File: src/rtl/screen_tile_writer.sv
// Tile-screen producer: turns write/fill/clear commands into row-major
// screen-memory writes, optionally deferred to the next vsync falling edge.
module screen_tile_writer #(
    parameter int COLS        = 40,
    parameter int ROWS        = 30,
    parameter int WAIT_VBLANK = 0
) (
    input  logic        clock,
    input  logic        reset,
    input  logic        cmd_valid,
    output logic        cmd_ready,
    input  logic [1:0]  cmd_op,
    input  logic [5:0]  cmd_col,
    input  logic [4:0]  cmd_row,
    input  logic [5:0]  cmd_w,
    input  logic [4:0]  cmd_h,
    input  logic [3:0]  cmd_code,
    input  logic        vsync,
    output logic        we,
    output logic [10:0] waddr,
    output logic [3:0]  wdata,
    output logic        busy,
    output logic        done
);

    typedef enum logic [1:0] {
        S_IDLE,
        S_WAITV,
        S_WRITE,
        S_DONE
    } state_t;

    state_t      state_q, state_d;
    logic [5:0]  col_q, col_d;
    logic [5:0]  cur_col_q, cur_col_d;
    logic [5:0]  end_col_q, end_col_d;
    logic [4:0]  cur_row_q, cur_row_d;
    logic [4:0]  end_row_q, end_row_d;
    logic [3:0]  code_q, code_d;
    logic        vs_q;

    logic [6:0]  n_col, n_row, n_w, n_h;
    logic [6:0]  room_c, room_r, ew, eh;
    logic [6:0]  ecol, erow;
    logic        empty;
    logic [10:0] addr;

    // Normalise and clip the incoming command
    always_comb begin
        n_col = {1'b0, cmd_col};
        n_row = {2'b0, cmd_row};
        n_w   = {1'b0, cmd_w};
        n_h   = {2'b0, cmd_h};
        unique case (cmd_op)
            2'd0: begin
                n_w = 7'd1;
                n_h = 7'd1;
            end
            2'd2: begin
                n_col = 7'd0;
                n_row = 7'd0;
                n_w   = 7'(COLS);
                n_h   = 7'(ROWS);
            end
            default: ;
        endcase
        empty = (cmd_op == 2'd3) || (n_col >= 7'(COLS)) ||
                (n_row >= 7'(ROWS)) || (n_w == 7'd0) || (n_h == 7'd0);
        room_c = 7'(COLS) - n_col;
        room_r = 7'(ROWS) - n_row;
        ew     = (n_w < room_c) ? n_w : room_c;
        eh     = (n_h < room_r) ? n_h : room_r;
        ecol   = n_col + ew - 7'd1;
        erow   = n_row + eh - 7'd1;
    end

    // addr = col + 40*row
    assign addr = {5'b0, cur_col_q} + {1'b0, cur_row_q, 5'b0} +
                  {3'b0, cur_row_q, 3'b0};

    assign cmd_ready = (state_q == S_IDLE) && !reset;
    assign we        = (state_q == S_WRITE);
    assign waddr     = we ? addr : 11'd0;
    assign wdata     = we ? code_q : 4'd0;
    assign busy      = (state_q != S_IDLE);
    assign done      = (state_q == S_DONE);

    always_comb begin
        state_d   = state_q;
        col_d     = col_q;
        cur_col_d = cur_col_q;
        cur_row_d = cur_row_q;
        end_col_d = end_col_q;
        end_row_d = end_row_q;
        code_d    = code_q;
        unique case (state_q)
            S_IDLE: begin
                if (cmd_valid) begin
                    col_d     = n_col[5:0];
                    cur_col_d = n_col[5:0];
                    cur_row_d = n_row[4:0];
                    end_col_d = ecol[5:0];
                    end_row_d = erow[4:0];
                    code_d    = cmd_code;
                    if (empty)
                        state_d = S_DONE;
                    else if (WAIT_VBLANK != 0)
                        state_d = S_WAITV;
                    else
                        state_d = S_WRITE;
                end
            end
            S_WAITV: begin
                if (vs_q && !vsync)
                    state_d = S_WRITE;
            end
            S_WRITE: begin
                if (cur_col_q == end_col_q) begin
                    cur_col_d = col_q;
                    if (cur_row_q == end_row_q)
                        state_d = S_DONE;
                    else
                        cur_row_d = cur_row_q + 5'd1;
                end else begin
                    cur_col_d = cur_col_q + 6'd1;
                end
            end
            S_DONE: state_d = S_IDLE;
            default: state_d = S_IDLE;
        endcase
    end

    always_ff @(posedge clock) begin
        if (reset) begin
            state_q   <= S_IDLE;
            col_q     <= 6'd0;
            cur_col_q <= 6'd0;
            cur_row_q <= 5'd0;
            end_col_q <= 6'd0;
            end_row_q <= 5'd0;
            code_q    <= 4'd0;
            vs_q      <= 1'b1;
        end else begin
            state_q   <= state_d;
            col_q     <= col_d;
            cur_col_q <= cur_col_d;
            cur_row_q <= cur_row_d;
            end_col_q <= end_col_d;
            end_row_q <= end_row_d;
            code_q    <= code_d;
            vs_q      <= vsync;
        end
    end

endmodule
File: config.mk
export PLATFORM = asap7
export DESIGN_NAME = screen_tile_writer
export DESIGN_NICKNAME = d
export VERILOG_FILES = /design/src/rtl/screen_tile_writer.sv
export SDC_FILE = /design/constraint.sdc
export NUM_CORES = 1
export LEC_CHECK = 0
export BUFFER_PORTS_ARGS = -buffer_cell BUFx2_ASAP7_75t_R
export CORE_ASPECT_RATIO = 0.6
export CORE_MARGIN = 1
export CORE_UTILIZATION = 45
export CORNER = WC
export CTS_BUF_LIST = BUFx16f_ASAP7_75t_R
export CTS_CLUSTER_DIAMETER = 10
export CTS_CLUSTER_SIZE = 30
export DETAILED_ROUTE_END_ITERATION = 8
export PLACE_DENSITY = 0.69
export RECOVER_POWER = 50
export SLEW_MARGIN = 20
export SYNTH_ARGS = -nofsm -noshare
export SYNTH_HDL_FRONTEND = slang
export SYNTH_SLANG_ARGS = --single-unit
File: constraint.sdc
# times in ps, capacitances in fF
create_clock -name clock -period 725 [get_ports clock]
set_input_delay 72.5 -clock clock [delete_from_list [all_inputs] [get_ports clock]]
set_output_delay 72.5 -clock clock [all_outputs]
set_load 2 [all_outputs]
* Word-level counts from Yosys, hierarchy flattened
Index checks and enable logic that the tools add are counted.
Operators by class: order comparisons 4, mux-type cells 21, reductions and logical operators 18, eq/ne operators 12, $add $sub $neg 10
Operator list (number):
- $mux 5 | 5
- $mux 6 | 4
- $pmux 6 s2 | 2
- $pmux 5 s2 | 2
- $logic_not 7->1 | 2
- $add 11x8->11 | 1
- $add 6x10->11 | 1
- $mux 11 | 1
- $eq 2x2->1 const B | 4
- $mux 2 | 4
- $pmux 2 s4 | 1
- $reduce_and 4->1 | 2
- $ge 7x5->1 const B | 1
- $ge 7x6->1 const B | 1
- $lt 5x7->1 | 1
- $lt 6x7->1 | 1
- $sub 6x6->7 const A | 1
- $add 6x1->6 const B | 1
- $add 6x6->6 | 1
- $eq 6x6->1 | 1
- $ne 2x2->1 const B | 3
- $sub 5x5->6 const A | 1
- $sub 6x1->6 const B | 1
- $add 5x1->5 const B | 1
- other kinds (13) | 22
Storage, ports and cells: register bits after elaboration 35, word-level logic and storage cells 73

* Logic depth before layout (Yosys ltp)
Gate-level depths: netlist (run 1).
depth in word-level cells 10, gate-level depth with buffers 18, depth with buffers taken out 15

* Least setup slack after synthesis (run 1)
OpenSTA, ideal clock, no wires.
path kind input-to-reg, start in cmd_op[0], end reg end_row_q[4], required time 695.0 ps, path slack -47.1 ps, cell stages on the path 18, data arrival time 742.1 ps, path through BUFx8 INVx2 NAND2x1 BUFx8 OA21x2 AO32x1 OA22x2 OA211x2 BUFx2 NOR2x1 AO21x1 XNOR2x2 FAx1 INVx1 FAx1 XNOR2x2 XNOR2x2 AOI21x1
Between the ends: longest elaborated chain between the ends 7
Ends and longest elaborated chain:
- start: declaration | RTL line 12 | input logic [1:0] cmd_op,
- $eq 2x2->1 | RTL line 54 | unique case (cmd_op)
- $mux 5 | RTL line 54
- $sub 5x5->6 | RTL line 70 | room_r = 7'(ROWS) - n_row;
- $lt 5x7->1 | RTL line 72 | eh = (n_h < room_r) ? n_h : room_r;
- $mux 5 | RTL line 72
- $add 5x5->5 (*) | RTL line 74 | erow = n_row + eh - 7'd1;
- $sub 5x1->5 (*) | RTL line 74
- end signal: assignment | RTL line 149 | end_row_q <= end_row_d;
- end: declaration | RTL line 38 | logic [4:0] end_row_q, end_row_d;
Mark *: on every way between the ends. The rest lies on a longest branch, timed or not. A chain may end at the register's enable or synchronous reset.

* Worst setup path in the final report (run 1)
Ends and elaborated chain as after synthesis.

==> run summary, run 1 <==
==========================================================================================
#FFs+latches synth                                                                      35
Unique cell type count in the Yosys netlist                                             38
Area of the die                                                                  162 sq um
Number of global-route vias before repair                                             3624
Area share of the leading cell type in the synthesized netlist                       0.198
Antenna Violating Nets Remaining                                                         0
Yosys synthesis warning count                                                            1
RSZ-0062 raised after global routing                                                    no
Worst Max-Slew Pin Slew                                                             173 ps
Leak pwr                                                                            646 nW
GPL Wtd Cong                                                                         0.534
Inserted Diodes                                                                          0
Total number of vias                                                                  3904
Final cycle utilization of the critical path                                         0.932
Starting Density                                                                     0.461
Sequential-to-total area share from yosys stat                                       0.198
Clock tree from TritonCTS                                                             done
Total GRT Usage                                                                     0.0753
Share of layout cells above drive strength 1                                         0.438
Maximum number of pins on one net before global-route repair                            26
First-pass DRT Iterations                                                                3
Origin of the critical flop-to-flop path                                      state_q[1]$_SDFFE_PP0P_
Number of placed I/O pins                                                               51
First-pass GRT wire length                                                    1630 microns
Critical path start-end classification                                           in -> reg
Worst endpoint data arrival time                                                    706 ps
Data required time of the worst path                                                755 ps
Total congestion overflow after global routing                                           0
Async set-or-reset flop fraction in the synthesized netlist                              0
Number of buffer cells added on primary ports                                           50
Cell count of the worst hold path                                                        2
Number of clock buffers inserted by TritonCTS                                            5
Most common flop cell mapped by yosys                                         DFFHQNx1_ASAP7_75t_R
Hold-fix buffers at CTS                                                                  0
Origin of the worst min-delay path                                                   vsync
Worst Setup End Kind                                                              register
Number of gates given a new drive strength after cts                                     0
Number of cell instances on the worst register-to-register path                          8
Post-Syn Area per Cell                                                         0.118 sq um
Master of the slowest instance on the critical path                           OA211x2_ASAP7_75t_R
Detailed-route wire length                                                    1010 microns
Main area contributors after synthesis                                        DFFHQNx1_ASAP7_75t_R 20%, NAND2x1_ASAP7_75t_R 7.1%, BUFx2_ASAP7_75t_R 6.9%
Startpoint kind of the worst setup timing path                                  input port
Hpwl dp                                                                        776 microns
Fmax achieved                                                                     1480 MHz
Relative slew margins                                                                0.461
Clock edge transition at the registers on the reported setup and hold paths          14 ps
Power density normalized to cell area                                         4500 mW/mm^2
Total count of max-transition violations in the final report                             0
Total placed instance area                                                      55.0 sq um
Maximum level of the CTS H-tree                                                          2
Wire length per cell                                                          1.90 microns
Accumulated negative setup slack                                                      0 ps
Setup Viol. Count Final                                                                  0
Post-CTS setup buffer count                                                              0
Total of max-cap violations                                                              0
Clock Tree Root                                                               BUFx16f_ASAP7_75t_R
Dominant cell type by count on the critical path                              XNOR2x2_ASAP7_75t_R
Die boundary height                                                           10.3 microns
Slowest cell delay on critical path                                                  68 ps
DRC violation total after the first TritonRoute iteration                              117
Area Growth Syn to Fin                                                               10.8%
Hold Crit Endpoint                                                            vs_q$_SDFF_PP1_
Post-synthesis net count                                                               474
Most common library cells after synthesis                                     49 x BUFx2_ASAP7_75t_R, 42 x NAND2x1_ASAP7_75t_R, 38 x AO21x1_ASAP7_75t_R
R2r setup slk                                                                       184 ps
Net count, final                                                                       508
Result of the run                                                             complete, no violations
RR Endpoint                                                                   cur_row_q[0]$_SDFFE_PP0P_
Global Route M3 Usage                                                                0.138
Hold violation total from the final report                                               0
Post-route design area                                                          57.0 sq um
Cell Rows                                                                               30
DRC violations left                                                                      0
Cell count after synthesis                                                             435
Library cell with the highest instance count after synthesis                  BUFx2_ASAP7_75t_R
Most used routing layer                                                                 M2
Clock latency at the later pin of the worst-skew pair                                57 ps
Class of the most critical hold timing path                                      in -> reg
Minimum period implied by the final worst setup slack                               676 ps
Dominant cell type by area after synthesis                                    DFFHQNx1_ASAP7_75t_R
M4 usage                                                                            0.0264
Ordered cell list for the critical path                                       BUFx2 > INVx8 > AND2x4 > AO21x1 > AO32x1 > OA22x2 > OA211x2 > NOR2x1 > AO21x1 > XNOR2x2 > FAx1 > INVx1 > FAx1 > XNOR2x2 > XNOR2x2 > AOI21x1
GR Util M2                                                                           0.182
Area of the core                                                                 112 sq um
Setup skew after layout                                                            3.92 ps
Critical Path Fanout Max                                                                 8
Post-DR vias/cell                                                                     7.37
Horizontal extent of the die                                                  15.8 microns
Number of buffers on the longest clock path                                              2
Syn Std Cell Area                                                               51.5 sq um
Worst-case vdd ir drop                                                             1.67 mV
Clock Sinks                                                                             35
==========================================================================================
worst max-delay path, delay by kind of cell:
family	cells	cell delay [ps]
xor+xnor	3	165
simple gates	2	52
fa+ha+maj	2	71
buf+inv	3	87
compound gates	6	256
cells by family after synthesis:
kind of cell               count (synthesis)  share of synthesized area
AOI/OAI and AO/OA                        121                      0.272
xor gates and xnor gates                  40                      0.126
DFF                                       35                      0.198
buffers and inverters                     83                      0.110
and+or+nand+nor                          146                      0.259
adders and majority gates                 10                     0.0354
worst max path at each step:
stage	startpoint	to	slack, ps
after floorplan	cmd_op[0]	end_row_q[4]$_SDFFE_PP0P_	0.2
after global placement	cmd_op[0]	end_row_q[4]$_SDFFE_PP0P_	0.4
after detailed placement	cmd_op[0]	end_row_q[4]$_SDFFE_PP0P_	-13
after CTS	cmd_op[0]	end_row_q[4]$_SDFFE_PP0P_	48
after global routing	cmd_op[0]	end_col_q[3]$_SDFFE_PP0P_	19
final	cmd_op[0]	end_row_q[4]$_SDFFE_PP0P_	49
sequential cells by signal, summed over array words and instances, names as in the netlist:
name and count:
col_q 6, cur_row_q 5, end_row_q 5, end_col_q 6
vs_q 1, code_q 4, cur_col_q 6, state_q 2
layout make-up:
type                            count  area (sq um)
Timing Repair Buffer               81          5.93
Clock inverter                      2         0.102
Clock buffer                        6          1.92
Sequential cell                    35          10.2
Inverter                           29          1.37
Multi-Input combinational cell    317          35.7
Tap cell                           60          1.75
Fill cell                         625          54.5
report_power, final:
part	switching, mW	internal (mW)	total [mW]
logic	0.0540	0.0645	0.119
registers	0.0135	0.0595	0.0731
clock network	0.0193	0.0449	0.0642
total	0.0869	0.169	0.256
layer usage:
metal  wire length [microns]  share of wire  vias up
M1                         -              -     1526
M2                       415           0.41     2113
M6                         0              0        0
M3                       460           0.46      219
M7                         0              0        -
M4                        89          0.088       46
M5                        40          0.040        0
through the flow:
stage / setup WS, ps / hold slack (ps) / total power [mW] / std cells / utilization
after floorplan: 0.246 / 85.8 / 0.182 / 435 / -
after global placement: 0.427 / 90.9 / 0.191 / 522 / 0.493
after detailed placement: -12.9 / 91.3 / 0.193 / 522 / 0.493
after CTS: 48.1 / 59.6 / 0.257 / 530 / 0.511
after global routing: 19.4 / 60.6 / 0.265 / 530 / 0.511
final: 49.4 / 60.7 / 0.256 / 530 / 0.511
layout by cell type (no fill, tap or decap), drive strengths merged, types with 2 or more instances in the layout:
master  instances
AND4            2
OAI21           8
INV            31
OA21           15
AND5            3
OR3            13
BUF            87
AND3           19
NOR2           30
AOI211          5
NAND3           3
XNOR2          23
AND2           15
OR4             5
AO21           38
FA              7
AO211           3
DFFHQN         35
NAND2          42
AO221           5
OA22            3
AOI21           6
OR5             2
OR2            11
XOR2           17
OA31            2
OA211          27
AO32            7
MAJ             3
Power figures use the tool's default switching activity.
==> inputs of run 2 (changes only) <==
--- a/config.mk
+++ b/config.mk
@@ -15,7 +15,7 @@
 export CTS_CLUSTER_SIZE = 30
 export DETAILED_ROUTE_END_ITERATION = 8
-export PLACE_DENSITY = 0.69
+export PLACE_DENSITY = 0.67
 export RECOVER_POWER = 50
-export SLEW_MARGIN = 20
+export SLEW_MARGIN = 15
 export SYNTH_ARGS = -nofsm -noshare
 export SYNTH_HDL_FRONTEND = slang
==> constraint.sdc (replaced) <==
# times in ps, capacitances in fF
create_clock -name clock -period 725 [get_ports clock]
set_input_delay 108.75 -clock clock [delete_from_list [all_inputs] [get_ports clock]]
set_output_delay 108.75 -clock clock [all_outputs]
set_load 2 [all_outputs]
==> run summary, run 2 (synthesis gave the netlist of run 1 again) <==
==========================================================================================
Origin of the worst min-delay path                                            end_col_q[0]$_SDFFE_PP0P_
Area used by sequential logic in the layout                                     10.2 sq um   unchanged
Total GRT Usage                                                                     0.0796   +0.00429
Internal cell power                                                               0.171 mW   +1.2%
Critical Path Fanout Max                                                                 8   unchanged
Proportion of power drawn by combinational gates                                     0.472   +0.008
Switching Fraction                                                                   0.339   about the same
Cell Rows                                                                               30   unchanged
Util after Layout                                                                    0.529   +0.0182
Net count, final                                                                       534   +5.1%
Setup skew after layout                                                            3.10 ps   -0.818 ps
Post-DR vias/cell                                                                     7.24   -1.6%
Most frequent cells in the layout                                             102 x BUFx2_ASAP7_75t_R, 41 x NAND2x1_ASAP7_75t_R, 38 x AO21x1_ASAP7_75t_R, 35 x DFFHQNx1_ASAP7_75t_R, 30 x NOR2x1_ASAP7_75t_R
Clk pwr share                                                                        0.248   -0.002
Area of the multi-input gates                                                   35.7 sq um   unchanged
Inserted Diodes                                                                          0   unchanged
Data required time of the worst path                                                753 ps   -2 ps
Setup Viol. Count Final                                                                  0   unchanged
Number of placed I/O pins                                                               51   unchanged
Final cycle utilization of the critical path                                         0.974   +0.0424
Detailed-route wire length                                                    1060 microns   +5.8%
Clock latency at the later pin of the worst-skew pair                                56 ps   about the same
Total net switching power                                                        0.0880 mW   +1.3%
DRC violations left                                                                      0   unchanged
Power density normalized to cell area                                         4400 mW/mm^2   -2.2%
Number of buffers on the longest clock path                                              2   unchanged
First-pass GRT wire length                                                    1700 microns   +4.4%
Maximum level of the CTS H-tree                                                          2   unchanged
Hold-fix buffers at CTS                                                                  0   unchanged
Number of global-route vias before repair                                             3725   +2.8%
Maximum number of pins on one net before global-route repair                            28   +7.7%
Total of max-cap violations                                                              0   unchanged
Final-layout fill cell count                                                           602   -3.7%
Starting Density                                                                     0.461   unchanged
Class of the most critical hold timing path                                     reg -> reg
Total congestion overflow after global routing                                           0   unchanged
Clock Tree Root                                                               BUFx16f_ASAP7_75t_R
Worst endpoint data arrival time                                                    735 ps   +29 ps
Relative slew margins                                                                0.291   -0.170
Number of buffer cells added on primary ports                                           50   unchanged
Wire length per cell                                                          1.91 microns   +0.82%
Number of clock buffers inserted by TritonCTS                                            5   unchanged
Total count of max-transition violations in the final report                             0   unchanged
Clock Sinks                                                                             35   unchanged
Register share of total power                                                        0.280   -0.005
Worst-case vdd ir drop                                                             1.74 mV   +4.3%
Area of the core                                                                 112 sq um   unchanged
DRC violation total after the first TritonRoute iteration                               69   -41%
Hold violation total from the final report                                               0   unchanged
Share of layout cells above drive strength 1                                         0.472   +0.0335
Registers with the most flip-flops                                            col_q x6, cur_col_q x6, end_col_q x6
Clock edge transition at the registers on the reported setup and hold paths          15 ps   about the same
Origin of the critical flop-to-flop path                                      state_q[1]$_SDFFE_PP0P_
Hold slack                                                                         92.0 ps   +31.3 ps
Die boundary height                                                           10.3 microns   unchanged
Clock tree from TritonCTS                                                             done
Number of instances in the placed design                                               547   +4.8%
Worst Setup End Kind                                                              register
Area Growth Syn to Fin                                                               14.7%
Result of the run                                                             complete, no violations
Horizontal extent of the die                                                  15.8 microns   unchanged
Worst Max-Slew Pin Slew                                                             227 ps   +54.4 ps
Startpoint kind of the worst setup timing path                                  input port
Worst setup startpoint                                                          cmd_row[1]
Fmax achieved                                                                     1420 MHz   -4.4%
Leak pwr                                                                            678 nW   +5.0%
Antenna Violating Nets Remaining                                                         0   unchanged
Minimum period implied by the final worst setup slack                               706 ps   +30.8 ps
Hpwl dp                                                                        826 microns   +6.4%
Area of the die                                                                  162 sq um   unchanged
Post-layout instance count excluding filler cells                                      556   +4.9%
Commonest non-fill, non-tap cell in the layout                                BUFx2_ASAP7_75t_R
First-pass DRT Iterations                                                                3   unchanged
GPL Wtd Cong                                                                         0.539   +0.88%
Critical path start-end classification                                           in -> reg
Total number of vias                                                                  4028   +3.2%
==========================================================================================
run 2: worst paths after layout:
check,end,slack [ps],cells after the start
worst max-delay path,end_row_q[4]$_SDFFE_PP0P_,19,16
worst min-delay path,end_col_q[0]$_SDFFE_PP0P_,92,1
worst max register to register,cur_row_q[0]$_SDFFE_PP0P_,150,8
worst min register to register,end_col_q[0]$_SDFFE_PP0P_,92,1
run 2: layout make-up:
cell class	count	area share
Clock buffer	6	0.0326
Sequential cell	35	0.173
Clock inverter	2	0.00173
Inverter	29	0.0237
Multi-Input combinational cell	317	0.605
Tap cell	60	0.0296
Timing Repair Buffer	107	0.134
run 2: stage by stage:
stage	setup TNS [ps]	worst slack, ps	total power, mW	area [sq um]
6_report	0	18.7	0.260	59.0
5_1_grt	-0.474	-0.474	0.268	59.0
4_1_cts	0	16.9	0.260	58.9
3_5_place_dp	-147	-39.5	0.195	56.9
3_3_place_gp	-112	-29.2	0.194	56.9
2_1_floorplan	-84.4	-33.3	0.183	52.1
run 2: routing by layer:
layer,wire length [microns],track usage,vias to the layer above
M1,-,-,1577
M2,470,0.204,2235
M3,481,0.141,170
M4,74,0.0230,46
M5,37,0.0219,0
M6,0,0,0
M7,0,0,-
run 2: power by group through the flow:
stage                     Sequential, mW  Combinational [mW]  Clock [mW]
after global placement            0.0735               0.120           0
after global routing              0.0735               0.128      0.0666
after CTS                         0.0727               0.122      0.0648
final                             0.0726               0.122      0.0644
after detailed placement          0.0737               0.122           0
after floorplan                   0.0665               0.116           0
run 2: critical path, cell delays in order:
cell and delay (ps):
BUFx2_ASAP7_75t_R 33, BUFx2_ASAP7_75t_R 34, AND3x1_ASAP7_75t_R 25, OA21x2_ASAP7_75t_R 39, AO32x1_ASAP7_75t_R 45, OA22x2_ASAP7_75t_R 39
OA211x2_ASAP7_75t_R 69, NOR2x1_ASAP7_75t_R 22, AO21x1_ASAP7_75t_R 33, XNOR2x2_ASAP7_75t_R 59, FAx1_ASAP7_75t_R 31, INVx1_ASAP7_75t_R 29
FAx1_ASAP7_75t_R 42, XNOR2x2_ASAP7_75t_R 65, XNOR2x2_ASAP7_75t_R 42, AOI21x1_ASAP7_75t_R 17
run 2: what timing repair did:
item / in CTS / in global routing
endpoints found under the hold margin: 0 / 0
setup buffers: 0 / 1
resized for setup: 0 / 4
setup endpoints to repair: 0 / 1
==> inputs of run 3 (changes only) <==
CTS_BUF_LIST = BUFx8_ASAP7_75t_R   (was BUFx16f_ASAP7_75t_R)
==> run summary, run 3 (synthesis gave the netlist of run 1 again) <==
==========================================================================================
Result of the run                                                             complete, no violations
Cell Rows                                                                               30   unchanged
Critical path start-end classification                                           in -> reg
Maximum level of the CTS H-tree                                                          2   unchanged
Total of max-cap violations                                                              0   unchanged
Final cycle utilization of the critical path                                         0.956   -0.0183
Number of clock buffers inserted by TritonCTS                                            5   unchanged
Post-DR vias/cell                                                                     7.17   -1.0%
Setup Viol. Count Final                                                                  0   unchanged
Total count of max-transition violations in the final report                             0   unchanged
Power density normalized to cell area                                         3960 mW/mm^2   -9.9%
Class of the most critical hold timing path                                      in -> reg
Clock latency at the later pin of the worst-skew pair                                67 ps   +11 ps
Register share of total power                                                        0.314   +0.034
Number of gates given a new drive strength after cts                                     0   unchanged
Worst Max-Slew Pin Slew                                                             224 ps   -2.66 ps
Clock Sinks                                                                             35   unchanged
Proportion of power drawn by combinational gates                                     0.531   +0.059
Clock Tree Root                                                               BUFx8_ASAP7_75t_R
Die boundary height                                                           10.3 microns   unchanged
Routed M2 length                                                               458 microns   -2.6%
M4 wire length                                                                  82 microns   +11%
Worst endpoint data arrival time                                                    736 ps   about the same
Critical Path Fanout Max                                                                 8   unchanged
Worst-case vdd ir drop                                                             1.52 mV   -12%
Area Growth Syn to Fin                                                               12.6%
Commonest non-fill, non-tap cell in the layout                                BUFx2_ASAP7_75t_R
Pre-CTS setup slack                                                               -39.5 ps   unchanged
Data required time of the worst path                                                768 ps   +14 ps
Number of buffers on the longest clock path                                              2   unchanged
Clock edge transition at the registers on the reported setup and hold paths          22 ps   +8 ps
Leak pwr                                                                            651 nW   -4.0%
Accumulated negative setup slack                                                      0 ps   unchanged
Share of layout cells above drive strength 1                                         0.467   -0.00511
Number of buffer cells added on primary ports                                           50   unchanged
Detail Route M3 WL                                                             474 microns   -1.5%
Hpwl dp                                                                        826 microns   unchanged
Clock tree from TritonCTS                                                             done
Minimum period implied by the final worst setup slack                               693 ps   -13.3 ps
Net count, final                                                                       533   -0.19%
Clk pwr share                                                                        0.155   -0.093
Total number of vias                                                                  3980   -1.2%
DRC violations left                                                                      0   unchanged
Worst Setup End Kind                                                              register
Detailed-route wire length                                                    1050 microns   -1.5%
Post-CTS setup buffer count                                                              0   unchanged
Internal cell power                                                               0.145 mW   -15%
Number of global-route vias before repair                                             3720   -0.13%
RSZ-0062 raised after global routing                                                    no
Relative slew margins                                                                0.299   +0.00832
Antenna Violating Nets Remaining                                                         0   unchanged
Hold-fix buffers at CTS                                                                  0   unchanged
Total congestion overflow after global routing                                           0   unchanged
Total GRT Usage                                                                     0.0786   -0.000945
Wire length per cell                                                          1.89 microns   -1.3%
Horizontal extent of the die                                                  15.8 microns   unchanged
Fmax achieved                                                                     1440 MHz   +1.9%
First-pass DRT Iterations                                                                4   +1
DRC violation total after the first TritonRoute iteration                               93   +35%
First-pass GRT wire length                                                    1700 microns   -0.41%
Most frequent cells in the layout                                             103 x BUFx2_ASAP7_75t_R, 41 x NAND2x1_ASAP7_75t_R, 38 x AO21x1_ASAP7_75t_R, 35 x DFFHQNx1_ASAP7_75t_R, 30 x NOR2x1_ASAP7_75t_R
Startpoint kind of the worst setup timing path                                  input port
Maximum number of pins on one net before global-route repair                            28   unchanged
Area of the core                                                                 112 sq um   unchanged
Registers with the most flip-flops                                            col_q x6, cur_col_q x6, end_col_q x6
Util after Layout                                                                    0.519   -0.00980
Hold violation total from the final report                                               0   unchanged
GPL Wtd Cong                                                                         0.539   unchanged
Total net switching power                                                        0.0844 mW   -4.1%
Switching Fraction                                                                   0.367   +0.0283
Top sig layer                                                                           M5
Area of the die                                                                  162 sq um   unchanged
Inserted Diodes                                                                          0   unchanged
Setup slack of the critical path after layout                                      31.9 ps   +13.3 ps
Number of placed I/O pins                                                               51   unchanged
Setup skew after layout                                                            3.39 ps   +0.289 ps
Starting Density                                                                     0.461   unchanged
==========================================================================================
[run 3: path summary, 6_finish.rpt]
| check | start | endpoint | slack [ps] | depth (start not counted) |
|---|---|---|---|---|
| worst max-delay path | cmd_op[0] | end_row_q[4]$_SDFFE_PP0P_ | 32 | 16 |
| worst min-delay path | vsync | vs_q$_SDFF_PP1_ | 83 | 2 |
| worst max register to register | state_q[1]$_SDFFE_PP0P_ | cur_row_q[0]$_SDFFE_PP0P_ | 150 | 8 |
| worst min register to register | end_col_q[0]$_SDFFE_PP0P_ | end_col_q[0]$_SDFFE_PP0P_ | 92 | 1 |
[run 3: critical path, stage by stage]
cell and delay (ps):
BUFx2_ASAP7_75t_R 40, INVx8_ASAP7_75t_R 18, AND2x4_ASAP7_75t_R 30, AO21x1_ASAP7_75t_R 45, AO32x1_ASAP7_75t_R 51, OA22x2_ASAP7_75t_R 39, OA211x2_ASAP7_75t_R 69, NOR2x1_ASAP7_75t_R 21
AO21x1_ASAP7_75t_R 32, XNOR2x2_ASAP7_75t_R 60, FAx1_ASAP7_75t_R 33, INVx1_ASAP7_75t_R 27, FAx1_ASAP7_75t_R 37, XNOR2x2_ASAP7_75t_R 63, XNOR2x2_ASAP7_75t_R 42, AOI21x1_ASAP7_75t_R 17
[run 3: per-stage QoR]
stage | std cells | instance area (sq um) | power [mW] | hold WS [ps]
finish | 555 | 57.9 | 0.230 | 83.5
global route | 555 | 57.9 | 0.238 | 83.2
CTS | 555 | 58.0 | 0.230 | 83.0
detailed placement | 547 | 56.9 | 0.195 | 89.7
global placement | 547 | 56.9 | 0.194 | 90.3
floorplan | 435 | 52.1 | 0.183 | 85.8
[run 3: layout make-up]
cell class              instances  area [sq um]
clock inverters                 3         0.190
clock buffers                   5         0.875
multi-input cells             317          35.7
fillers                       605          53.6
flip-flops and latches         35          10.2
repair buffers                106          7.83
inverters                      29          1.37
well taps                      60          1.75
[run 3: power groups by stage]
stage / logic, mW / clock network, mW / registers, mW
3_3_place_gp: 0.120 / 0 / 0.0735
2_1_floorplan: 0.116 / 0 / 0.0665
5_1_grt: 0.128 / 0.0376 / 0.0730
4_1_cts: 0.122 / 0.0360 / 0.0723
3_5_place_dp: 0.122 / 0 / 0.0737
6_report: 0.122 / 0.0356 / 0.0722
[run 3: routing by layer]
metal / GRT usage / vias up
M7: 0 / -
M1: - / 1575
M6: 0 / 0
M4: 0.0230 / 43
M2: 0.203 / 2168
M3: 0.141 / 194
M5: 0.0174 / 0
